### src/rtl/bus_arbiter_4x16.sv
// rtl/bus_arbiter_4x16.sv - four-requester round-robin bus arbiter with hold limit and 16-bit data mux
// Owner keeps the bus until it drops req or reaches MAX_HOLD cycles; handoff happens without an idle cycle.
module bus_arbiter_4x16 #(
  parameter int unsigned MAX_HOLD = 8
) (
  input  logic        clk,
  input  logic        rst_n,
  input  logic [3:0]  req,
  input  logic [15:0] data0,
  input  logic [15:0] data1,
  input  logic [15:0] data2,
  input  logic [15:0] data3,
  output logic [3:0]  gnt,
  output logic [1:0]  sel,
  output logic        busy,
  output logic [15:0] out_data,
  output logic        out_valid
);

  typedef enum logic {IDLE, OWN} state_t;

  localparam logic [7:0] HOLD_LAST = 8'(MAX_HOLD - 1);

  state_t      state_q, state_d;
  logic [3:0]  gnt_q, gnt_d;
  logic [1:0]  sel_q, sel_d;
  logic [1:0]  last_q, last_d;
  logic [7:0]  cnt_q, cnt_d;
  logic [15:0] out_data_q, out_data_d;
  logic        out_valid_q, out_valid_d;

  logic [15:0] owner_data;
  logic        owner_req;
  logic        hold_max;
  logic [1:0]  winner;

  // Scan from last+4 down to last+1 so the lowest offset (highest priority) wins.
  function automatic logic [1:0] rr_pick(input logic [3:0] r, input logic [1:0] last);
    logic [1:0] idx;
    rr_pick = last;
    for (int k = 4; k >= 1; k--) begin
      idx = last + 2'(k);
      if (r[idx]) rr_pick = idx;
    end
  endfunction

  always_comb begin
    owner_data = data0;
    case (sel_q)
      2'd0: owner_data = data0;
      2'd1: owner_data = data1;
      2'd2: owner_data = data2;
      2'd3: owner_data = data3;
      default: owner_data = data0;
    endcase
  end

  assign owner_req = req[sel_q];
  assign hold_max  = (cnt_q == HOLD_LAST);
  assign winner    = rr_pick(req, last_q);

  always_comb begin
    state_d     = state_q;
    gnt_d       = gnt_q;
    sel_d       = sel_q;
    last_d      = last_q;
    cnt_d       = cnt_q;
    out_data_d  = out_data_q;
    out_valid_d = (state_q == OWN) && owner_req;
    if (out_valid_d) out_data_d = owner_data;

    if (state_q == IDLE || !owner_req || hold_max) begin
      if (|req) begin
        state_d = OWN;
        gnt_d   = 4'b0001 << winner;
        sel_d   = winner;
        last_d  = winner;
        cnt_d   = 8'd0;
      end else begin
        state_d = IDLE;
        gnt_d   = 4'b0000;
      end
    end else begin
      cnt_d = cnt_q + 8'd1;
    end
  end

  always_ff @(posedge clk or negedge rst_n) begin
    if (!rst_n) begin
      state_q     <= IDLE;
      gnt_q       <= 4'b0000;
      sel_q       <= 2'd0;
      last_q      <= 2'd3;
      cnt_q       <= 8'd0;
      out_data_q  <= 16'h0000;
      out_valid_q <= 1'b0;
    end else begin
      state_q     <= state_d;
      gnt_q       <= gnt_d;
      sel_q       <= sel_d;
      last_q      <= last_d;
      cnt_q       <= cnt_d;
      out_data_q  <= out_data_d;
      out_valid_q <= out_valid_d;
    end
  end

  assign gnt       = gnt_q;
  assign sel       = sel_q;
  assign busy      = (state_q == OWN);
  assign out_data  = out_data_q;
  assign out_valid = out_valid_q;

endmodule

### config.mk
export PLATFORM = asap7
export DESIGN_NAME = bus_arbiter_4x16
export DESIGN_NICKNAME = d
export VERILOG_FILES = /design/src/rtl/bus_arbiter_4x16.sv
export SDC_FILE = /design/constraint.sdc
export NUM_CORES = 1
export LEC_CHECK = 0
export BUFFER_PORTS_ARGS = -buffer_cell BUFx3_ASAP7_75t_R
export CORE_MARGIN = 1.2
export CORE_UTILIZATION = 46
export CORNER = TC
export CTS_CLUSTER_SIZE = 16
export DETAILED_ROUTE_END_ITERATION = 16
export PLACE_DENSITY = 0.74
export SYNTH_ARGS = -nofsm -noshare
export SYNTH_HDL_FRONTEND = slang
export SYNTH_SLANG_ARGS = --single-unit
### constraint.sdc
# times in ps, capacitances in fF
create_clock -name clk -period 440 [get_ports clk]
set_input_delay 22 -clock clk [delete_from_list [all_inputs] [get_ports clk]]
set_output_delay 22 -clock clk [all_outputs]
set_load 2 [all_outputs]
==> results of run 1 <==
layout make-up:
type | count | area share [%]
well taps | 60 | 3.90
flip-flops and latches | 34 | 28.7
inverters | 65 | 6.34
multi-input cells | 157 | 36.3
clock buffers | 7 | 1.72
tie cells | 34 | 3.31
repair buffers | 102 | 19.7
flip-flops by register name (all words and copies together), names as in the netlist:
register,count
sel,2
busy,1
gnt,4
out_data,16
out_valid,1
cnt_q,8
last_q,2
critical path, delay by kind of cell (launching register included):
kind,cells,cell delay [ps]
buffers and inverters,1,23
flip-flops,1,73
AO/OA/AOI/OAI,4,147
AND/OR/NAND/NOR,1,36
cells in the final DEF, fill, tap and decap left out:
master / n
AND2x2: 6
AND3x1: 7
AND4x1: 3
AO21x1: 11
AO21x2: 1
AO22x2: 1
AO32x1: 1
AOI21x1: 4
BUFx10: 2
BUFx2: 11
BUFx3: 96
DFFASRHQNx1: 34
INVx1: 65
NAND2x1: 38
NOR2x1: 6
NOR3x2: 1
OA211x2: 33
OA21x2: 17
OAI21x1: 20
OAI22x1: 1
OR2x6: 1
OR3x1: 1
OR4x1: 3
OR5x1: 1
TIEHIx1: 34
XOR2x2: 1
worst paths after layout:
check | from | to | slack (ps) | cells past startpoint
worst max-delay path | sel[0] | last_q[0] | 138 | 6
worst min-delay path | req[1] | busy | 10 | 3
worst max register to register | sel[0] | last_q[0] | 138 | 6
worst min register to register | gnt[0] | gnt[0] | 56 | 1
max in group asynchronous | rst_n | gnt[0] | 331 | 6
min in group asynchronous | rst_n | last_q[0] | 17 | 5
stage by stage:
step	hold slack (ps)	total power, uW	worst slack [ps]
6_report	10.1	611	138
2_1_floorplan	-4.67	474	168
3_3_place_gp	40.2	550	151
5_1_grt	8.49	639	123
4_1_cts	9.08	614	139
3_5_place_dp	40.7	554	142
report_power, final:
| part | internal (uW) | total [uW] | switching [uW] |
|---|---|---|---|
| combinational | 192 | 393 | 202 |
| sequential | 138 | 158 | 19.4 |
| clock | 30.5 | 60.2 | 29.7 |
| total | 360 | 611 | 251 |
logic make-up after synthesis:
family / after synthesis / share of synthesized area (%)
xor+xnor: 1 / 0.484
simple gates: 67 / 18.9
buf+inv: 80 / 11.9
flops: 34 / 38.9
other cells: 1 / 0.132
compound gates: 89 / 29.7
timing repair:
action	CTS	global route
endpoints found under the hold margin	34	0
setup buffers	0	0
hold buffers	6	0
per-layer routing:
metal  part of all wire, %  wire (um)  vias to the layer above
M6                       0          0                        0
M2                      35        255                     1383
M1                       -          -                     1102
M5                     6.6         48                        0
M4                      15        110                       47
M7                       0          0                        -
M3                      43        317                      172
==> flow_summary_export.csv, run 1 <==
group,metric,value,unit
sta,finalCritPeriodShare,68.7,%
yosys,async_reset_ff_share,100,%
clocking,numCtsBuffers,5,
yosys,synth_cells,272,
clocking,cts_max_path_buffers,2,
sta,final_max_slew_viol_count,0,
clocking,cts_sinks,34,
placed_design,gp_congestion,0.559,
yosys,synth_area,33.2,sq um
yosys,post_synth.cell_area_avg,0.122,sq um
global_route,grt_max_degree,66,
clocking,cts-root-buf,"BUFx2",
sta,finalSetupViolations,0,
sta,post-route-min-period,302,ps
clocking,cts.clk_slew.worst_paths,32,ps
placed_design,dp_hpwl,572,um
finish,seqCellArea,12.9,sq um
critical_path,slowest_delay,73,ps
sta,relSlewSlack,35.9,%
finish,nets,469,
global_route,grt_use_total,7.79,%
power_and_ir_drop,cellPowerDensity,13600,nW/um^2
critical_path,slowest_stage,"DFFASRHQNx1",
drt,firstDrtPassIters,4,
sta,fmax,3310,MHz
flow_run,maxCapViolCount,0,
clocking,cts_tree,"built",
floorplanning,die_x,10.9,um
critical_path,worst_path_most_repeated_cell,"AO21x1",
finish,multiInputGateArea,16.3,sq um
global_route,grt.m3_usage,13.9,%
floorplanning,io_pins,94,
clocking,htree_levels,2,
global_route,gr-usage-m4,5.35,%
yosys,synth.most_common_cell,"INVx1",
sta,tns,0,ps
critical_path,crit_arrival,334,ps
power_and_ir_drop,vdd_drop_max,3.91,mV
yosys,synth_top_cell_area_share,38.9,%
floorplanning,die-area,119,sq um
yosys,synth-seq-cells,34,
yosys,synth_commonest_cells,"INVx1, NAND2x1, DFFASRHQNx1",
floorplanning,core_area,68.2,sq um
placed_design,dp.cells,446,
drt,wirelength,731,um
hold_path,hp-class,"in2reg",
critical_path,crit_chain,"INVx1, AO21x1, AO22x2, AO21x1, NOR2x1, AOI21x1",
critical_path,cp.required,472,ps
drt,wl_per_cell,1.59,um
global_route,grt_pass1_vias,2652,
global_route,use_m2,15.5,%
sta,hold_viol,0,
clocking,clkLatencyLatePin,52,ps
critical_path,crit_fanout,12,
sta,rsz0062_at_grt,"false",
status,outcome,"complete, no violations",
global_route,grt_pass1_wl,1220,um
yosys,synth_cell_type_count,25,
drt,drtAntennaViolNets,0,
clocking,ctsResizeCount,0,
drt,drtIter0Drc,77,
floorplanning,row_count,30,
critical_path,crit_type,"reg2reg",
drt,post_drt_via_cell_ratio,5.89,
drt,num_vias,2704,
floorplanning,die_h,10.9,um
yosys,ys.flop_type,"DFFASRHQNx1",
yosys,netlist_top_cells_area,"DFFASRHQNx1, OA211x2, NAND2x1",
critical_path,worstSetupEndpointType,"flip-flop",
yosys,yosysSeqAreaShare,38.9,%
placed_design,portBuffers,93,
yosys,synth_top_area_cell,"DFFASRHQNx1",
sta,fin_skew,5.60,ps
finish,fillCellCount,395,
critical_path,critPathLaunchType,"flip-flop",
power_and_ir_drop,p_leak,0.0326,uW
finish,syn2layout_area_growth,35.3,%
finish,drive_gt1_share,42.6,%
sta,tightest_slew,205,ps
drt,drc,0,
finish,insertedDiodeCount,0,
yosys,ys_warn_count,1,
finish,final_cell_area,44.9,sq um
finish,instances_no_fill,459,
global_route,grt.busiest_layer,"M2",
floorplanning,start_util,48.6,%
global_route,grt-ovfl-total,0,
finish,utilization,65.7,%
placed_design,placed_cell_area,43.7,sq um
No activity file was read; power rests on OpenSTA's default activity.
==> run 2, diff against run 1 <==
- PLACE_DENSITY: 0.74 -> 0.77
- clock period: 440 -> 260 ps (I/O delays scaled with it)
==> run 2 against run 1 <==
The flow now finishes with violations (negative setup slack). Critical path depth unchanged. Via count up 6.3%. Fmax increased by 13%. Die area unchanged. Sequential power increased by 66%. Power up 86%. Count of clock-buffer cells in the layout unchanged. First-iteration DRC count decreased by 10%. Register-to-register slack worse by 150 ps. Critical endpoint is now out_data[5]. Largest power group unchanged.
==> flow_summary_export.csv, run 2 (synthesized netlist as in run 1, its figures left out) <==
group,metric,value,unit
status,outcome,"complete, but fails checks",
status,violations,"negative setup slack",
sta,finalSetupViolations,10,
sta,final_max_slew_viol_count,0,
critical_path,worstSetupEndpointType,"flip-flop",
floorplanning,io_pins,94,
power_and_ir_drop,total_power,1130,uW
clocking,cts_tree,"built",
clocking,cts.clk_slew.worst_paths,33,ps
flow_run,maxCapViolCount,0,
drt,drc,0,
finish,final_cell_area,47.6,sq um
floorplanning,start_util,48.6,%
drt,wirelength,768,um
critical_path,cp.required,296,ps
floorplanning,row_count,30,
power_and_ir_drop,cellPowerDensity,23900,nW/um^2
finish,drive_gt1_share,46.7,%
finish,final_common_cell,"BUFx3",
drt,firstDrtPassIters,4,
drt,num_vias,2873,
clocking,cts_sinks,34,
global_route,grt_pass1_vias,2744,
critical_path,crit_type,"reg2reg",
global_route,grt_use_total,7.61,%
finish,insertedDiodeCount,0,
drt,wl_m2,261,um
sta,tightest_slew,145,ps
clocking,clkLatencyLatePin,51,ps
floorplanning,die_h,10.9,um
sta,post-route-min-period,268,ps
clocking,numCtsBuffers,5,
sta,fmax,3730,MHz
floorplanning,die_x,10.9,um
placed_design,pre_cts_ws,-12.5,ps
sta,relSlewSlack,54.7,%
power_and_ir_drop,vdd_drop_max,7.16,mV
sta,whs,2.30,ps
global_route,use_m2,14.7,%
critical_path,crit_arrival,304,ps
floorplanning,core_area,68.2,sq um
global_route,grt.busiest_layer,"M2",
drt,dr_wl_m4,108,um
global_route,gr-usage-m4,4.49,%
sta,fin_skew,5.08,ps
critical_path,crit_fanout,62,
global_route,grt-ovfl-total,0,
power_and_ir_drop,p_leak,0.0368,uW
finish,utilization,69.7,%
finish,fillCellCount,378,
clocking,htree_levels,2,
global_route,grt_pass1_wl,1210,um
global_route,grt.m3_usage,14.4,%
drt,wl_per_cell,1.59,um
placed_design,placed_cell_area,45.5,sq um
hold_path,hp-class,"in2reg",
placed_design,gp_congestion,0.557,
clocking,cts_max_path_buffers,2,
drt,post_drt_via_cell_ratio,5.96,
global_route,grt_max_degree,63,
floorplanning,die-area,119,sq um
sta,rsz0062_at_grt,"true",
sta,worst_slack,-7.92,ps
finish,nets,491,
finish,final_cell_mix,"BUFx3, INVx1, NAND2x1, DFFASRHQNx1, TIEHIx1",
sta,finalCritPeriodShare,103,%
finish,largest_reg_flops,16,
drt,drtIter0Drc,69,
placed_design,dp_hpwl,586,um
sta,hold_viol,0,
placed_design,portBuffers,93,
critical_path,critPathLaunchType,"flip-flop",
drt,drtAntennaViolNets,0,
clocking,cts-root-buf,"BUFx2",
finish,syn2layout_area_growth,43.4,%
drt,wl_m3,347,um
==> run 2: cell types whose count changed in the layout (fill, tap and decap cells not counted), moves of 2 or more <==
cell     before  now
BUFx3        96  112
BUFx12f       0    4
BUFx10        2    0
BUFx4         0    2
INVx1        65   63
INVx2         0    2
==> run 2: cell type report <==
type | count | area [sq um] | share of cell area (%)
inverters | 65 | 2.87 | 6.04
tie cells | 34 | 1.49 | 3.13
repair buffers | 124 | 11.6 | 24.3
clock buffers | 7 | 0.510 | 1.07
well taps | 60 | 1.75 | 3.68
multi-input cells | 157 | 16.4 | 34.5
clock inverters | 1 | 0.0729 | 0.153
flip-flops and latches | 34 | 12.9 | 27.1
==> run 2: worst max-delay path: stages, from the launching register on <==
cell	delay (ps)
DFFASRHQNx1	74
BUFx3	30
BUFx12f	24
NAND2x1	16
OA211x2	39
OAI21x1	14
OA21x2	22
==> run 2: what timing repair did <==
action / CTS / global route
setup endpoints to repair: 23 / 19
hold buffers: 5 / 0
pin swaps: 2 / 6
hold endpoints to repair: 34 / 0
gates cloned: 0 / 3
setup buffers: 0 / 2
resized for setup: 6 / 7
==> run 2: through the flow <==
step | std cells | TNS (ps)
2_1_floorplan | 305 | -22.3
3_3_place_gp | 464 | -92.7
3_5_place_dp | 464 | -202
4_1_cts | 477 | 0
5_1_grt | 482 | -52.9
6_report | 482 | -44.6
==> run 2: path summary, 6_finish.rpt <==
path	startpoint	endpoint	slack [ps]	cells after the start
worst max-delay path	sel[0]	out_data[5]	-8	6
worst min-delay path	req[1]	busy	2	3
worst max register to register	sel[0]	out_data[5]	-8	6
worst min register to register	gnt[0]	gnt[0]	57	1
max in group asynchronous	rst_n	gnt[1]	180	5
min in group asynchronous	rst_n	last_q[0]	10	5
==> run 2: where the power goes <==
part | switching (uW) | total (uW) | internal, uW
registers | 28.1 | 262 | 234
clock network | 51.3 | 80.0 | 28.7
logic | 374 | 793 | 419
==> run 2: metal layers <==
layer  share of wire [%]  vias to the layer above
M1                     -                     1147
M5                   6.6                        2
M7                     0                        -
M3                    45                      210
M2                    34                     1463
M6                     0                        0
M4                    14                       51
==> run 3, diff against run 2 <==
- CORE_MARGIN: 1.2 -> 1
==> run 3 against run 2 <==
The run still ends with negative setup slack unresolved. Clock power increased by 18%. Sequential share of layout area is 0.68 points higher. Fmax up 0.23%. Sequential cell count unchanged. Clock skew rose by 0.41 ps. Cell area shrank 2.5%. Die area decreased by 7.2%. Sequential power about the same. Non-clock buffer count down 12. Critical path depth is the same. Register-to-register slack hardly changed. Largest cell class unchanged.
==> flow_summary_export.csv, run 3 (synthesized netlist as in run 1, its figures left out) <==
group,metric,value,unit
clocking,clkLatencyLatePin,52,ps
drt,post_drt_via_cell_ratio,5.78,
drt,wirelength,688,um
power_and_ir_drop,power_frac_comb,67.2,%
sta,tightest_slew,154,ps
placed_design,gp_congestion,0.570,
floorplanning,row_count,31,
finish,final_common_cell,"BUFx3",
finish,drive_gt1_share,45.4,%
power_and_ir_drop,cellPowerDensity,23400,nW/um^2
clocking,cts_tree,"built",
power_and_ir_drop,clkPwrFrac,8.7,%
clocking,cts_sinks,34,
drt,firstDrtPassIters,4,
finish,multiInputGateArea,16.5,sq um
finish,final_cell_area,46.4,sq um
sta,fin_skew,5.49,ps
global_route,grt_pass1_wl,1160,um
critical_path,crit_family,"compound AO/OA/AOI/OAI gates",
status,violations,"negative setup slack",
sta,hold_viol,0,
floorplanning,die_x,10.5,um
power_and_ir_drop,p_leak,0.0350,uW
sta,tns,-71.9,ps
critical_path,critPathBufInv,1,
sta,fmax,3740,MHz
global_route,grt_pass1_vias,2720,
global_route,grt_max_degree,42,
drt,num_vias,2726,
power_and_ir_drop,seq_power_share,24.1,%
critical_path,slowest_delay,79,ps
hold_path,hp-class,"in2async",
drt,drc,0,
clocking,numCtsBuffers,5,
floorplanning,io_pins,94,
power_and_ir_drop,vdd_drop_max,7.73,mV
finish,insertedDiodeCount,0,
sta,post-route-min-period,267,ps
status,outcome,"complete, but fails checks",
clocking,htree_levels,2,
power_and_ir_drop,power.share.switching,40.6,%
drt,wl_per_cell,1.46,um
critical_path,crit_arrival,305,ps
power_and_ir_drop,p_int,644,uW
global_route,grt-ovfl-total,0,
floorplanning,core_area,70.5,sq um
floorplanning,start_util,47.0,%
critical_path,worstSetupEndpointType,"flip-flop",
sta,rsz0062_at_grt,"true",
sta,relSlewSlack,51.8,%
drt,drtAntennaViolNets,0,
critical_path,crit_chain,"AND2x2, AO21x1, AO22x2, AO21x2, BUFx3, AOI21x1",
finish,final_cell_mix,"BUFx3, INVx1, NAND2x1, DFFASRHQNx1, TIEHIx1",
flow_run,maxCapViolCount,0,
finish,nets,479,
sta,whs,7.50,ps
floorplanning,die_h,10.5,um
critical_path,critPathLaunchType,"flip-flop",
finish,syn2layout_area_growth,39.9,%
sta,final_max_slew_viol_count,0,
clocking,cts.clk_slew.worst_paths,34,ps
finish,utilization,65.8,%
placed_design,placed_cell_area,45.0,sq um
finish,seqCellArea,12.9,sq um
power_and_ir_drop,p_switching,441,uW
placed_design,portBuffers,93,
critical_path,slowest_stage,"DFFASRHQNx1",
finish,fillCellCount,396,
clocking,cts_max_path_buffers,2,
critical_path,crit_type,"reg2reg",
sta,finalSetupViolations,25,
placed_design,dp_hpwl,566,um
sta,finalCritPeriodShare,103,%
clocking,cts-root-buf,"BUFx2",
drt,drtIter0Drc,88,
floorplanning,die-area,110,sq um
global_route,grt_use_total,8.10,%
critical_path,cp.required,298,ps
sta,worst_slack,-7.29,ps
critical_path,crit_fanout,6,
finish,largest_reg_flops,16,
power_and_ir_drop,total_power,1090,uW
run 3: cell types whose count changed in the layout (fill, tap and decap cells not counted):
cell	change
BUFx2	-4
BUFx10	+1
BUFx3	-7
INVx3	-1
AND2x4	+1
INVx5	+1
BUFx4	-2
BUFx6f	+4
NOR2x2	+1
NOR2x1	-1
AND2x2	-1
BUFx12f	-4
run 3: repair_timing:
item,4_1_cts,5_1_grt
hold endpoints to repair,34,0
gates resized for setup,7,3
hold buffers,2,0
setup buffers,0,1
pin swaps,2,7
endpoints found under the setup margin,29,30
run 3: metal layers:
| layer | up-vias | wire [um] | GRT usage (%) |
|---|---|---|---|
| M1 | 1123 | - | - |
| M2 | 1386 | 233 | 16.4 |
| M3 | 164 | 313 | 15.0 |
| M4 | 53 | 95 | 4.96 |
| M5 | 0 | 45 | 3.71 |
| M6 | 0 | 0 | 0 |
| M7 | - | 0 | 0 |
run 3: final timing paths:
| kind | start | endpoint | slack (ps) | cells past startpoint |
|---|---|---|---|---|
| hold reg to reg | gnt[0] | gnt[0] | 56 | 1 |
| min in group clk | data3[7] | out_data[7] | 8 | 5 |
| setup / recovery | sel[0] | sel[1] | -7 | 6 |
| max in group asynchronous | rst_n | last_q[1] | 185 | 3 |
| setup reg to reg | sel[0] | sel[1] | -7 | 6 |
| hold / removal | rst_n | out_data[1] | 8 | 3 |
run 3: layout make-up:
class / count / area share, %
clock inverters: 1 / 0.220
clock buffers: 7 / 1.38
multi-input cells: 157 / 35.6
inverters: 65 / 6.19
flip-flops and latches: 34 / 27.8
well taps: 62 / 3.90
repair buffers: 112 / 21.7
tie cells: 34 / 3.21
run 3: power by group through the flow:
stage | Combinational (uW) | Clock (uW) | Sequential, uW
2_1_floorplan | 545 | 0 | 267
3_3_place_gp | 698 | 0 | 266
3_5_place_dp | 703 | 0 | 267
4_1_cts | 716 | 96.4 | 262
5_1_grt | 764 | 101 | 264
6_report | 729 | 94.5 | 262
run 3: worst min-delay path, delay by kind of cell:
family,cells,cell delay (ps)
buffers and inverters,3,91
run 3: metrics by stage:
| step | cells | setup slack, ps |
|---|---|---|
| 2_1_floorplan | 305 | -2.79 |
| 3_3_place_gp | 461 | -7.97 |
| 3_5_place_dp | 461 | -8.24 |
| 4_1_cts | 471 | -4.44 |
| 5_1_grt | 472 | -14.1 |
| 6_report | 472 | -7.29 |
